--- src/rtl/ex_alu_stage.sv ---
// Execute stage: operand forwarding, a four-operation ALU and the EX/MEM pipeline register.
// Results appear one cycle after the inputs are sampled; stall holds, flush bubbles, reset clears.
module ex_alu_stage #(
  parameter int unsigned XLEN = 64
) (
  input  logic            clk,
  input  logic            reset,
  input  logic            in_valid,
  input  logic            stall,
  input  logic            flush,
  input  logic [3:0]      alu_ctrl,
  input  logic [XLEN-1:0] rs1_data,
  input  logic [XLEN-1:0] rs2_data,
  input  logic [XLEN-1:0] imm,
  input  logic            alu_src,
  input  logic [1:0]      forward_a,
  input  logic [1:0]      forward_b,
  input  logic [XLEN-1:0] exmem_fwd,
  input  logic [XLEN-1:0] memwb_fwd,
  input  logic [4:0]      rd_in,
  input  logic            reg_write_in,
  input  logic            mem_read_in,
  input  logic            mem_write_in,
  input  logic            branch_in,
  output logic            out_valid,
  output logic [XLEN-1:0] alu_result,
  output logic            zero,
  output logic [XLEN-1:0] store_data,
  output logic [4:0]      rd_out,
  output logic            reg_write_out,
  output logic            mem_read_out,
  output logic            mem_write_out,
  output logic            branch_taken,
  output logic            illegal_op
);

  localparam logic [3:0] AluAnd = 4'b0000;
  localparam logic [3:0] AluOr  = 4'b0001;
  localparam logic [3:0] AluAdd = 4'b0010;
  localparam logic [3:0] AluSub = 4'b0110;

  logic [XLEN-1:0] fwd_a;
  logic [XLEN-1:0] fwd_b;
  logic [XLEN-1:0] op_b;
  logic [XLEN-1:0] alu_res;
  logic            alu_zero;
  logic            alu_illegal;

  // Code 11 falls back to the register file value, same as 00.
  always_comb begin
    fwd_a = rs1_data;
    case (forward_a)
      2'b10:   fwd_a = exmem_fwd;
      2'b01:   fwd_a = memwb_fwd;
      default: fwd_a = rs1_data;
    endcase
  end

  always_comb begin
    fwd_b = rs2_data;
    case (forward_b)
      2'b10:   fwd_b = exmem_fwd;
      2'b01:   fwd_b = memwb_fwd;
      default: fwd_b = rs2_data;
    endcase
  end

  assign op_b = alu_src ? imm : fwd_b;

  always_comb begin
    alu_res     = '0;
    alu_illegal = 1'b0;
    case (alu_ctrl)
      AluAdd:  alu_res = fwd_a + op_b;
      AluSub:  alu_res = fwd_a - op_b;
      AluAnd:  alu_res = fwd_a & op_b;
      AluOr:   alu_res = fwd_a | op_b;
      default: alu_illegal = 1'b1;
    endcase
  end

  assign alu_zero = (alu_res == '0);

  // Reset and flush both empty the slot; reset wins over stall as well.
  always_ff @(posedge clk) begin
    if (reset || flush) begin
      out_valid     <= 1'b0;
      alu_result    <= '0;
      zero          <= 1'b0;
      store_data    <= '0;
      rd_out        <= '0;
      reg_write_out <= 1'b0;
      mem_read_out  <= 1'b0;
      mem_write_out <= 1'b0;
      branch_taken  <= 1'b0;
      illegal_op    <= 1'b0;
    end else if (!stall) begin
      out_valid     <= in_valid;
      alu_result    <= alu_res;
      zero          <= alu_zero;
      store_data    <= fwd_b;
      rd_out        <= rd_in;
      reg_write_out <= reg_write_in & in_valid;
      mem_read_out  <= mem_read_in & in_valid;
      mem_write_out <= mem_write_in & in_valid;
      branch_taken  <= branch_in & alu_zero & in_valid;
      illegal_op    <= alu_illegal & in_valid;
    end
  end

endmodule

--- config.mk ---
export PLATFORM = asap7
export DESIGN_NAME = ex_alu_stage
export DESIGN_NICKNAME = d
export VERILOG_FILES = /design/src/rtl/ex_alu_stage.sv
export SDC_FILE = /design/constraint.sdc
export NUM_CORES = 1
export LEC_CHECK = 0
export ABC_AREA = 1
export ABC_CLOCK_PERIOD_IN_PS = 820
export BUFFER_PORTS_ARGS = -buffer_cell BUFx3_ASAP7_75t_R
export CORE_MARGIN = 1
export CORE_UTILIZATION = 40
export CORNER = TC
export CTS_CLUSTER_SIZE = 16
export DETAILED_ROUTE_END_ITERATION = 7
export GPL_TIMING_DRIVEN = 0
export PLACE_DENSITY = 0.63
export SYNTH_ARGS = -nofsm -noshare
export SYNTH_HDL_FRONTEND = slang
export SYNTH_SLANG_ARGS = --single-unit
--- constraint.sdc ---
# times in ps, capacitances in fF
create_clock -name clk -period 820 [get_ports clk]
set_input_delay 41 -clock clk [delete_from_list [all_inputs] [get_ports clk]]
set_output_delay 41 -clock clk [all_outputs]
set_load 10 [all_outputs]
Yosys cells after proc, flatten, opt, wreduce, memory -nomap -nowiden
Index checks and enable logic that the tools add are counted.
{ "word_totals": {"regBits": 140, "input_bits": 343} }
{ "classes": {"n_addsub": 2, "n_eq_ne": 7, "muxes": 5, "bitwise": 8, "reduce_logical": 4} }
{ "ops": {"columns": ["op", "n"], "rows": [
  ["case mux 64 bit (2 select lines)", 2],
  ["case mux 64 bit (4 select lines)", 1],
  ["adder 64 bit", 1],
  ["bitwise AND 64 bit", 1],
  ["logical NOT 64 bit", 1],
  ["two-way mux 64 bit", 1],
  ["bitwise OR 64 bit", 1],
  ["subtractor 64 bit", 1],
  ["bitwise AND 1 bit", 6],
  ["== test 2 x 1 -> 1 bit, second input constant", 2],
  ["== test 2 bit, second input constant", 2],
  ["== test 4 x 1 -> 1 bit, second input constant", 1],
  ["== test 4 x 2 -> 1 bit, second input constant", 1],
  ["== test 4 x 3 -> 1 bit, second input constant", 1],
  ["logical NOT 4 bit", 1],
  ["OR reduction 4 bit", 1],
  ["logical OR 1 bit", 1],
  ["two-way mux 1 bit", 1]
]} }

Longest topological paths before layout
Gate-level depths: netlist of the first run.
{ "logic_depth": {"depth_word": 8, "depth_mapped": 35, "mapped_depth_nobuf": 32} }

Least setup slack after synthesis of the first run
Ideal clock, no wire load.
{ "synth_path": {"kind": "input port to flip-flop", "start": "input forward_b[0]", "end": "register branch_taken", "setup_ps": 21.1, "arrival_ps": 700.6, "path_slack_ps": 98.3, "cell_stages": 33, "path_buffers": 3, "path_cell_list": "BUFx4f -> XOR2x2 -> BUFx12f -> BUFx12f -> NOR2x1 -> OAI21x1 -> NAND2x1 -> NOR2x1 -> NAND2x2 -> NOR2x1 -> NAND2x1 -> OAI21x1 -> INVx2 -> OAI21x1 -> AOI21x1 -> NOR2x2 -> NAND2x2 -> NOR2x1 -> INVx2 -> NOR2x1 -> INVx2 -> NOR2x1 -> NAND2x1 -> NOR2x1 -> NOR2x1 -> AOI21x1 -> AOI21x1 -> NAND3x1 -> NOR2x1 -> NAND2x1 -> NOR2x1 -> NAND3x1 -> AOI21x1"} }
{ "synth_via": {"elab_chain_len": 8, "word_cells_on_any_way": 12} }
{ "synth_lines": {"columns": ["element", "line", "rtl"], "rows": [
  ["from (decl)", "17", "input logic [1:0] forward_b,"],
  ["== test 2 x 1 -> 1 bit / == test 2 bit (equally long branches)", "61", "case (forward_b)"],
  ["case mux 64 bit (2 select lines) *", "61", null],
  ["two-way mux 64 bit *", "68", "assign op_b = alu_src ? imm : fwd_b;"],
  ["subtractor 64 bit, or another cell as far along", "75", "AluSub: alu_res = fwd_a - op_b;"],
  ["case mux 64 bit (4 select lines) *", "73", "case (alu_ctrl)"],
  ["logical NOT 64 bit *", "82", "assign alu_zero = (alu_res == '0);"],
  ["bitwise AND 1 bit * (2 in a row)", "106", "branch_taken <= branch_in & alu_zero & in_valid;"],
  ["to (signal assigned)", "106", null],
  ["to (decl)", "33", "output logic branch_taken,"]
]} }
Mark *: on every way between the ends. The rest lies on a longest branch, timed or not.
A chain may end at the register's enable or synchronous reset.

Final worst setup path of the first run
{ "layout_path": {"start": "input alu_src", "end": "register zero"} }
{ "layout_via": {"elab_chain_len": 4, "word_cells_on_any_way": 7} }
{ "layout_lines": {"columns": ["element", "line", "rtl"], "rows": [
  ["from (decl)", "15", "input logic alu_src,"],
  ["two-way mux 64 bit *", "68", null],
  ["subtractor 64 bit, or another cell as far along", "75", null],
  ["case mux 64 bit (4 select lines) *", "73", null],
  ["logical NOT 64 bit *", "82", null],
  ["to (signal assigned)", "100", "zero <= alu_zero;"],
  ["to (decl)", "27", "output logic zero,"]
]} }
Marks and branches as above.

==> summary.txt, run 1 <==
Yosys
  – Synth Area per Inst: 0.102 um^2
  – Mapped Area: 371 um^2
  – Top FF cell, synth: DFFHQNx1
  – Post-Syn Instances: 3,643
  – Synthesized flop and latch total: 140
  – Synth Net Count: 3,987
  – Post-synthesis async set-or-reset flop share: 0%
  – Netlist cell types: 43
  – Warnings, synthesis: 1
  – Sequential fraction of the synthesis area: 11.0%

Timing
  – Endpoints failing setup: 0
  – Final cycle utilization of the critical path: 97.9%
  – Fmax: 1250 MHz
  – Setup TNS: 0 ps
  – Setup ws final: 17.0 ps
  – Worst Hold Slack: 2.15 ps
  – Period minus WS final: 803 ps
  – Final clock skew: 0 ps
  – Fin. Hold Viols: 0
  – Max Slew Vio Count: 0
  – Slew headroom: 61.7%
  – RSZ-0062 raised after global routing: no
  – Slew @ Worst Pin: 123 ps

Floorplanning
  – Die Footprint: 0.00105 mm^2
  – Initial core utilization: 40.3%
  – Die H: 32.4 um
  – Placeable Area: 919 um^2
  – Die width: 32.4 um
  – Ports: 483
  – Row count: 112

Place
  – Gpl congestion: 0.669
  – DP Cell Count: 4,402
  – Port buffer count: 478
  – Pre-CTS WS: -64.3 ps
  – DP Wirelength: 12,100 um

Clocking
  – Number of CTS-inserted buffers: 17
  – Root buffer cell: BUFx8
  – Clock sink count: 140
  – H-tree lvl count: 4
  – CTS tree: done
  – Clock buffer depth: 2
  – Worst skew pair latency: 86 ps
  – Clk slew on worst S/H paths: 15 ps

Setup path
  – CP Data Arrival Time: 874 ps
  – Most common cell on crit path: NOR2x1
  – Crit Path Max Fanout: 10
  – WP data required: 891 ps
  – Kind of critical path: in -> reg
  – CP peak stage delay: 49 ps
  – Crit. End Element: register
  – CP startpoint kind: input pin
  – Slowest CP cell: BUFx3

Power
  – Comb pwr share: 57.4%
  – Sw Ratio: 46.9%
  – PwrDens: 2940 mW/mm^2
  – Sequential Power Share: 17.1%
  – VDD IR max: 1.92 mV
  – P_sw: 0.000594 W
  – Clock power frac: 25.5%
  – Leakage power: 358 nW
  – Total Power: 0.00127 W
  – Int Pwr: 0.000672 W

Detailed routing
  – Final wirelength: 14,000 um
  – Routed len/inst: 3.14 um
  – Routed wire length on M4: 1930 um
  – Via count: 34,400
  – Routed length on M3: 6860 um
  – M2 Wirelength: 4640 um
  – Detailed Route Iter0 Violations: 526
  – DRC Markers: 0
  – Post-route ant nets: 0
  – Vias per cell: 7.74
  – DRT Pass-1 Iters: 6

Layout
  – Area Overhead vs Synth: 16.3%
  – Most frequent cells in the layout: INVx1, NAND2x1, BUFx3
  – Final Non-Filler Cells: 4,449
  – Share of layout cells above drive strength 1: 28.3%
  – Fillers: 5,447
  – Commonest non-fill, non-tap cell in the layout: INVx1
  – Nets: 4,499
  – Diodes inserted: 0

Global route
  – First-pass GRT wire length: 19,200 um
  – Total gr overflow: 0
  – Number of global-route vias before repair: 30,400
  – Largest net degree at the start of global routing: 17
  – All-Layer GR Usage: 15.6%

Status
  – Outcome: finished clean

Hold path
  – Hold/Removal Path Class: in -> reg

Job
  – Max Cap Viol: 0
## worst max-delay path, delay by kind of cell
kind	cells	cell delay [ps]
and+or+nand+nor	16	338
buffers and inverters	7	249
AOI/OAI and AO/OA	8	214
## final cells by class
cell class                      instances  area [um^2]  area share (%)
Clock inverter                          8         1.52           0.352
Clock buffer                           24         7.58            1.76
Multi-Input combinational cell       2724          289            67.1
Timing Repair Buffer                  493         43.0            9.98
Sequential cell                       140         40.8            9.47
Inverter                              636         28.1            6.51
Buffer                                143         12.5            2.90
Tap cell                              281         8.19            1.90
## power groups by stage
stage | combinational, W | sequential, W | clock [W]
6_report | 0.000727 | 0.000216 | 0.000322
4_1_cts | 0.000721 | 0.000216 | 0.000325
3_5_place_dp | 0.000718 | 0.000222 | 0
3_3_place_gp | 0.000715 | 0.000222 | 0
2_1_floorplan | 0.000576 | 0.000222 | 0
5_1_grt | 0.000752 | 0.000216 | 0.000331
## synth_stat cells, types with 3 or more instances
cell type  instances  area (um^2)
XOR2x2            52         8.34
INVx2              8        0.467
NOR3x1            38         6.09
OR3x1             48         4.20
NAND3x1          135         21.7
AO22x1            70         9.19
AOI22x1            4        0.583
BUFx3             11        0.962
AND3x1            12         1.05
NAND2x1          538         47.1
XNOR2x2            5        0.802
OA21x2           115         11.7
AO21x1           176         15.4
OA211x2           87         10.1
AND2x2           168         14.7
OAI22x1           17         2.48
BUFx12f            4         1.05
BUFx6f             9         1.31
OAI21x1          350         40.8
MAJx2              6        0.787
AND4x1             3        0.306
AOI21x1          399         46.5
OR2x2             10        0.875
NOR2x2            22         3.21
NOR2x1           428         37.4
INVx1            625         27.3
BUFx2            108         7.87
DFFHQNx1         140         40.8
NAND2x2           32         4.67
BUFx4f             8        0.933
## repair_timing
action	4_1_cts	5_1_grt
hold buffers	10	0
resized for setup	0	2
setup buffers	0	5
hold endpoints to repair	9	0
setup endpoints to repair	0	2
## kinds of logic (layout without fill, tap and decap cells)
kind of cell	Yosys count	in the layout	share of synthesized area, %
compound gates	1223	1223	37.1
xor+xnor	58	58	2.51
fa+ha+maj	7	7	0.267
buf+inv	779	1304	10.9
flops	140	140	11.0
simple gates	1436	1436	38.2
## final timing paths
path / from / to / slack [ps] / cells past startpoint
min: exmem_fwd[21] / store_data[21]$_SDFFE_PP0N_ / 2 / 4
max: alu_src / zero$_SDFFE_PP0N_ / 17 / 31
min reg2reg: alu_result[41]$_SDFFE_PP0N_ / alu_result[41]$_SDFFE_PP0N_ / 66 / 2
max reg2reg: illegal_op$_SDFFE_PP0N_ / illegal_op$_SDFFE_PP0N_ / 696 / 3
## layer usage
layer / vias to the layer above / global-route usage (%) / part of all wire [%]
M6: 2 / 0 / 0.043
M3: 2548 / 33.0 / 49
M7: - / 0.0585 / 0.043
M1: 12800 / - / -
M5: 6 / 3.72 / 3.8
M2: 18600 / 32.6 / 33
M4: 430 / 6.23 / 14
## through the flow
stage | utilization (%) | cell area (um^2)
after floorplan | - | 371
after detailed placement | 45.8 | 421
after global placement | 45.8 | 421
final | 46.9 | 431
after global routing | 46.9 | 431
after CTS | 46.8 | 431
## sequential cells by signal, summed over array words and instances, names as in the netlist
name           flops
zero               1
out_valid          1
mem_write_out      1
mem_read_out       1
illegal_op         1
branch_taken       1
alu_result        64
store_data        64
reg_write_out      1
rd_out             5
Power figures use the tool's default switching activity.
==> run 2, diff against run 1 <==
Settings changed: CORE_ASPECT_RATIO set to 0.75.
==> run 2 against run 1 <==
Count of clock-buffer cells in the layout stayed put. Critical endpoint unchanged. Sequential power hardly changed. Utilization is 0.094 points lower. Combinational power hardly changed.
==> summary.txt, run 2 (synthesized netlist as in run 1, its figures left out) <==
Timing
  – RSZ-0062 raised after global routing: no
  – Fmax: 1250 MHz
  – Max Slew Vio Count: 0
  – Final clock skew: 0 ps
  – Period minus WS final: 803 ps
  – Setup TNS: 0 ps
  – Slew headroom: 56.1%
  – Fin. Hold Viols: 0
  – Final cycle utilization of the critical path: 97.9%
  – Endpoints failing setup: 0
  – Slew @ Worst Pin: 141 ps

Detailed routing
  – Final wirelength: 14,000 um
  – Via count: 34,800
  – Routed len/inst: 3.17 um
  – Routed length on M3: 6280 um
  – DRT Pass-1 Iters: 5
  – Vias per cell: 7.87
  – DRC Markers: 0
  – Routed wire length on M4: 2150 um
  – Detailed Route Iter0 Violations: 523
  – Post-route ant nets: 0
  – M2 Wirelength: 5000 um

Floorplanning
  – Die H: 28.4 um
  – Row count: 97
  – Ports: 483
  – Die width: 37.2 um
  – Placeable Area: 919 um^2
  – Initial core utilization: 40.3%
  – Die Footprint: 0.00105 mm^2

Clocking
  – Post_cts resized: 0
  – Clock sink count: 140
  – CTS tree: done
  – Root buffer cell: BUFx8
  – Clock buffer depth: 2
  – Number of CTS-inserted buffers: 17
  – H-tree lvl count: 4
  – Worst skew pair latency: 87 ps
  – Clk slew on worst S/H paths: 15 ps

Place
  – Gpl congestion: 0.668
  – DP Wirelength: 12,200 um
  – Area after DPL: 420 um^2
  – Port buffer count: 478

Power
  – PwrDens: 2940 mW/mm^2
  – Leakage power: 359 nW
  – Total Power: 0.00126 W
  – VDD IR max: 1.84 mV

Layout
  – Commonest non-fill, non-tap cell in the layout: INVx1
  – Nets: 4,507
  – Diodes inserted: 0
  – Area Overhead vs Synth: 16.0%
  – Fillers: 5,291
  – Most frequent cells in the layout: INVx1, NAND2x1, BUFx3
  – Share of layout cells above drive strength 1: 28.4%
  – Final Cell Area: 430 um^2
  – Final cell utilization of the core: 46.8%
  – Regs by FF count: alu_result (64), store_data (64), rd_out (5)

Global route
  – Number of global-route vias before repair: 30,200
  – Total gr overflow: 0
  – All-Layer GR Usage: 15.6%
  – Largest net degree at the start of global routing: 17
  – First-pass GRT wire length: 19,400 um

Hold path
  – Hold/Removal Path Class: in -> reg
  – Hold Path Stages: 4
  – Hold Crit Start: rd_in[2]
  – Hold endpoint: rd_out[2]$_SDFFE_PP0N_

Setup path
  – Kind of critical path: in -> reg
  – CP peak stage delay: 56 ps
  – Slowest CP cell: AOI21x1
  – Reg2reg setup slack: 697 ps
  – Crit. End Element: register
  – Cells on worst reg2reg path: 3
  – Worst r2r dst: alu_result[4]$_SDFFE_PP0N_
  – Crit Path Max Fanout: 10
  – Reg-to-Reg Start: alu_result[4]$_SDFFE_PP0N_
  – WP data required: 889 ps
  – CP startpoint kind: input pin
  – CP Data Arrival Time: 872 ps

Status
  – Outcome: finished clean

Job
  – Max Cap Viol: 0
run 2: metrics by stage:
stage / worst slack (ps) / hold slack [ps] / instances
finish: 17.2 / 7.64 / 4419
detailed placement: -54.9 / 66.3 / 4364
floorplan: 98.3 / 64.4 / 3643
global placement: -56.1 / 66.1 / 4364
CTS: 33.4 / 0.0957 / 4412
global route: 9.42 / 3.46 / 4419
run 2: worst max-delay path: cells and delay by family:
kind	cells	cell delay, ps
simple gates	21	508
compound gates	6	164
buf+inv	4	131
run 2: routing by layer:
layer | vias to the layer above | part of all wire [%] | GRT usage (%)
M1 | 12900 | - | -
M2 | 18700 | 36 | 35.2
M3 | 2771 | 45 | 29.7
M4 | 452 | 15 | 7.43
M5 | 6 | 4.2 | 4.06
M6 | 0 | 0.014 | 0
M7 | - | 0 | 0
run 2: worst max path at each step:
| stage | start | end | slack [ps] |
|---|---|---|---|
| floorplan | forward_b[0] | branch_taken$_SDFFE_PP0N_ | 98 |
| global placement | forward_b[0] | zero$_SDFFE_PP0N_ | -56 |
| detailed placement | forward_b[0] | zero$_SDFFE_PP0N_ | -55 |
| CTS | forward_b[0] | zero$_SDFFE_PP0N_ | 33 |
| global route | forward_b[0] | zero$_SDFFE_PP0N_ | 9 |
| finish | forward_b[0] | zero$_SDFFE_PP0N_ | 17 |
run 2: timing repair:
item	4_1_cts	5_1_grt
setup buffers	0	8
hold buffers	16	0
endpoints found under the setup margin	0	2
endpoints found under the hold margin	12	0
run 2: cell type report:
type / instances / area [um^2] / share of cell area [%]
timing repair buffer: 502 / 43.7 / 10.2
multi-input combinational: 2724 / 289 / 67.3
inverter: 636 / 28.1 / 6.52
buffer: 142 / 12.4 / 2.88
sequential: 140 / 40.8 / 9.49
clock inverter: 8 / 1.12 / 0.261
tap: 243 / 7.09 / 1.65
clock buffer: 24 / 7.58 / 1.76
run 2: power breakdown:
group	leakage [nW]	internal (W)	switching (W)	total [W]
combinational	314	0.000253	0.000476	0.000729
sequential	31.1	0.000214	0.00000294	0.000217
clock	13.2	0.000206	0.000113	0.000318
total	359	0.000672	0.000591	0.00126
==> run 3, diff against run 2 <==
Settings changed: ABC_CLOCK_PERIOD_IN_PS 820 to unset, PLACE_DENSITY 0.63 to unset.
==> run 3 against run 2 <==
Critical path depth up 1. Sequential share of layout area is essentially flat. Non-clock buffer count rose by 8. Global-route usage increased by 0.37 points. Combinational power about the same. Largest power group unchanged.
==> summary.txt, run 3 (synthesized netlist as in run 1, its figures left out) <==
Global route
  – Total gr overflow: 0
  – First-pass GRT wire length: 19,700 um
  – GR Util M4: 7.79%
  – M3 Use GR: 29.2%
  – Number of global-route vias before repair: 30,100
  – All-Layer GR Usage: 16.0%
  – Largest net degree at the start of global routing: 17
  – Most Used Layer, Global Route: M2
  – M2 Use GR: 36.4%

Power
  – Sw Ratio: 47.0%
  – P_sw: 0.000587 W
  – Total Power: 0.00125 W
  – PwrDens: 2900 mW/mm^2
  – Clock power frac: 24.2%
  – Leakage power: 359 nW
  – VDD IR max: 1.82 mV
  – Int Pwr: 0.000662 W
  – Comb pwr share: 58.5%
  – Sequential Power Share: 17.3%

Clocking
  – H-tree lvl count: 4
  – Number of CTS-inserted buffers: 17
  – CTS tree: done
  – Clock sink count: 140
  – Clk slew on worst S/H paths: 13 ps
  – Root buffer cell: BUFx8
  – Clock buffer depth: 2
  – Worst skew pair latency: 87 ps

Layout
  – Area Overhead vs Synth: 16.0%
  – Diodes inserted: 0
  – Most frequent cells in the layout: INVx1, NAND2x1, BUFx3
  – Regs by FF count: alu_result (64), store_data (64), rd_out (5)
  – Share of layout cells above drive strength 1: 28.5%
  – Nets: 4,515
  – Commonest non-fill, non-tap cell in the layout: INVx1
  – Final cell utilization of the core: 46.8%

Detailed routing
  – DRC Markers: 0
  – Routed wire length on M4: 2160 um
  – Routed len/inst: 3.24 um
  – Via count: 35,100
  – M2 Wirelength: 5250 um
  – Routed length on M3: 6220 um
  – Post-route ant nets: 0
  – Vias per cell: 7.93
  – Final wirelength: 14,300 um
  – DRT Pass-1 Iters: 4
  – Detailed Route Iter0 Violations: 514

Timing
  – Final clock skew: 0 ps
  – Max Slew Vio Count: 0
  – Slew headroom: 55.6%
  – Slew @ Worst Pin: 142 ps
  – Fmax: 1250 MHz
  – Endpoints failing setup: 0
  – Final cycle utilization of the critical path: 97.9%
  – RSZ-0062 raised after global routing: no
  – Period minus WS final: 803 ps
  – Fin. Hold Viols: 0

Status
  – Outcome: finished clean

Setup path
  – CP Data Arrival Time: 873 ps
  – CP peak stage delay: 55 ps
  – Reg2reg setup slack: 701 ps
  – WP data required: 891 ps
  – Reg-to-Reg Start: store_data[30]$_SDFFE_PP0N_
  – Cells on worst reg2reg path: 3
  – Crit. End Element: register
  – Worst Setup EP: zero$_SDFFE_PP0N_
  – Slowest CP cell: AOI21x1
  – Worst r2r dst: store_data[30]$_SDFFE_PP0N_
  – Crit Path Max Fanout: 10
  – Crit. Startpoint: forward_b[1]
  – CP startpoint kind: input pin
  – Kind of critical path: in -> reg

Place
  – Port buffer count: 478
  – Gpl congestion: 0.662
  – DP Wirelength: 12,500 um

Floorplanning
  – Placeable Area: 919 um^2
  – Die H: 28.4 um
  – Die width: 37.2 um
  – Row count: 97
  – Initial core utilization: 40.3%
  – Die Footprint: 0.00105 mm^2
  – Ports: 483

Job
  – Max Cap Viol: 0

Hold path
  – Hold/Removal Path Class: in -> reg
==> run 3: cell types whose count changed in the layout (fill, tap and decap cells not counted) <==
cell,change
BUFx2,+2
BUFx4f,-1
BUFx24,-1
INVx5,+2
INVx3,+3
CKINVDCx5p33,-1
BUFx10,+1
BUFx3,+6
INVx6,-4
==> run 3: final cells by class <==
| class | count | area, um^2 |
|---|---|---|
| Fill cell | 5405 | 489 |
| Multi-Input combinational cell | 2724 | 289 |
| Timing Repair Buffer | 510 | 44.4 |
| Sequential cell | 140 | 40.8 |
| Inverter | 636 | 28.1 |
| Buffer | 142 | 12.4 |
| Clock buffer | 23 | 7.23 |
| Tap cell | 243 | 7.09 |
| Clock inverter | 8 | 0.758 |
==> run 3: how the worst min path moves through the flow <==
stage | startpoint | endpoint | depth (start not counted) | slack (ps)
CTS | exmem_fwd[13] | store_data[13]$_SDFFE_PP0N_ | 4 | 0.5
global route | exmem_fwd[13] | store_data[13]$_SDFFE_PP0N_ | 4 | 2
detailed placement | alu_result[48]$_SDFFE_PP0N_ | alu_result[48]$_SDFFE_PP0N_ | 2 | 66
floorplan | alu_result[11]$_SDFFE_PP0N_ | alu_result[11]$_SDFFE_PP0N_ | 2 | 64
global placement | alu_result[30]$_SDFFE_PP0N_ | alu_result[30]$_SDFFE_PP0N_ | 2 | 66
finish | memwb_fwd[25] | store_data[25]$_SDFFE_PP0N_ | 4 | 8
==> run 3: what timing repair did <==
action	CTS	global route
hold buffers	18	0
endpoints found under the hold margin	14	0
setup buffers	0	14
setup endpoints to repair	0	2
resized for setup	0	0
==> run 3: metrics by stage <==
step | worst slack (ps) | TNS [ps] | hold WS [ps] | cells | area, um^2
final | 17.3 | 0 | 7.66 | 4426 | 430
after global routing | 4.17 | 0 | 2.12 | 4426 | 430
after CTS | 21.3 | 0 | 0.474 | 4413 | 429
after detailed placement | -65.2 | -114 | 65.9 | 4364 | 420
after global placement | -62.5 | -108 | 66.0 | 4364 | 420
after floorplan | 98.3 | 0 | 64.4 | 3643 | 371
==> run 3: critical path, delay by kind of cell <==
| family | cells | cell delay [ps] |
|---|---|---|
| AND/OR/NAND/NOR | 21 | 510 |
| AO/OA/AOI/OAI | 6 | 162 |
| buffers and inverters | 5 | 127 |
==> run 3: per-layer routing <==
layer	vias to the layer above	part of all wire, %
M2	19100	37
M5	12	4.7
M1	12900	-
M7	-	0.084
M6	6	0.014
M3	2707	43
M4	448	15
==> run 3: power by group through the flow <==
| stage | registers, W | logic, W | clock network (W) |
|---|---|---|---|
| after global routing | 0.000217 | 0.000757 | 0.000311 |
| after floorplan | 0.000222 | 0.000576 | 0 |
| after detailed placement | 0.000222 | 0.000721 | 0 |
| after global placement | 0.000222 | 0.000718 | 0 |
| after CTS | 0.000217 | 0.000724 | 0.000303 |
| final | 0.000217 | 0.000731 | 0.000302 |
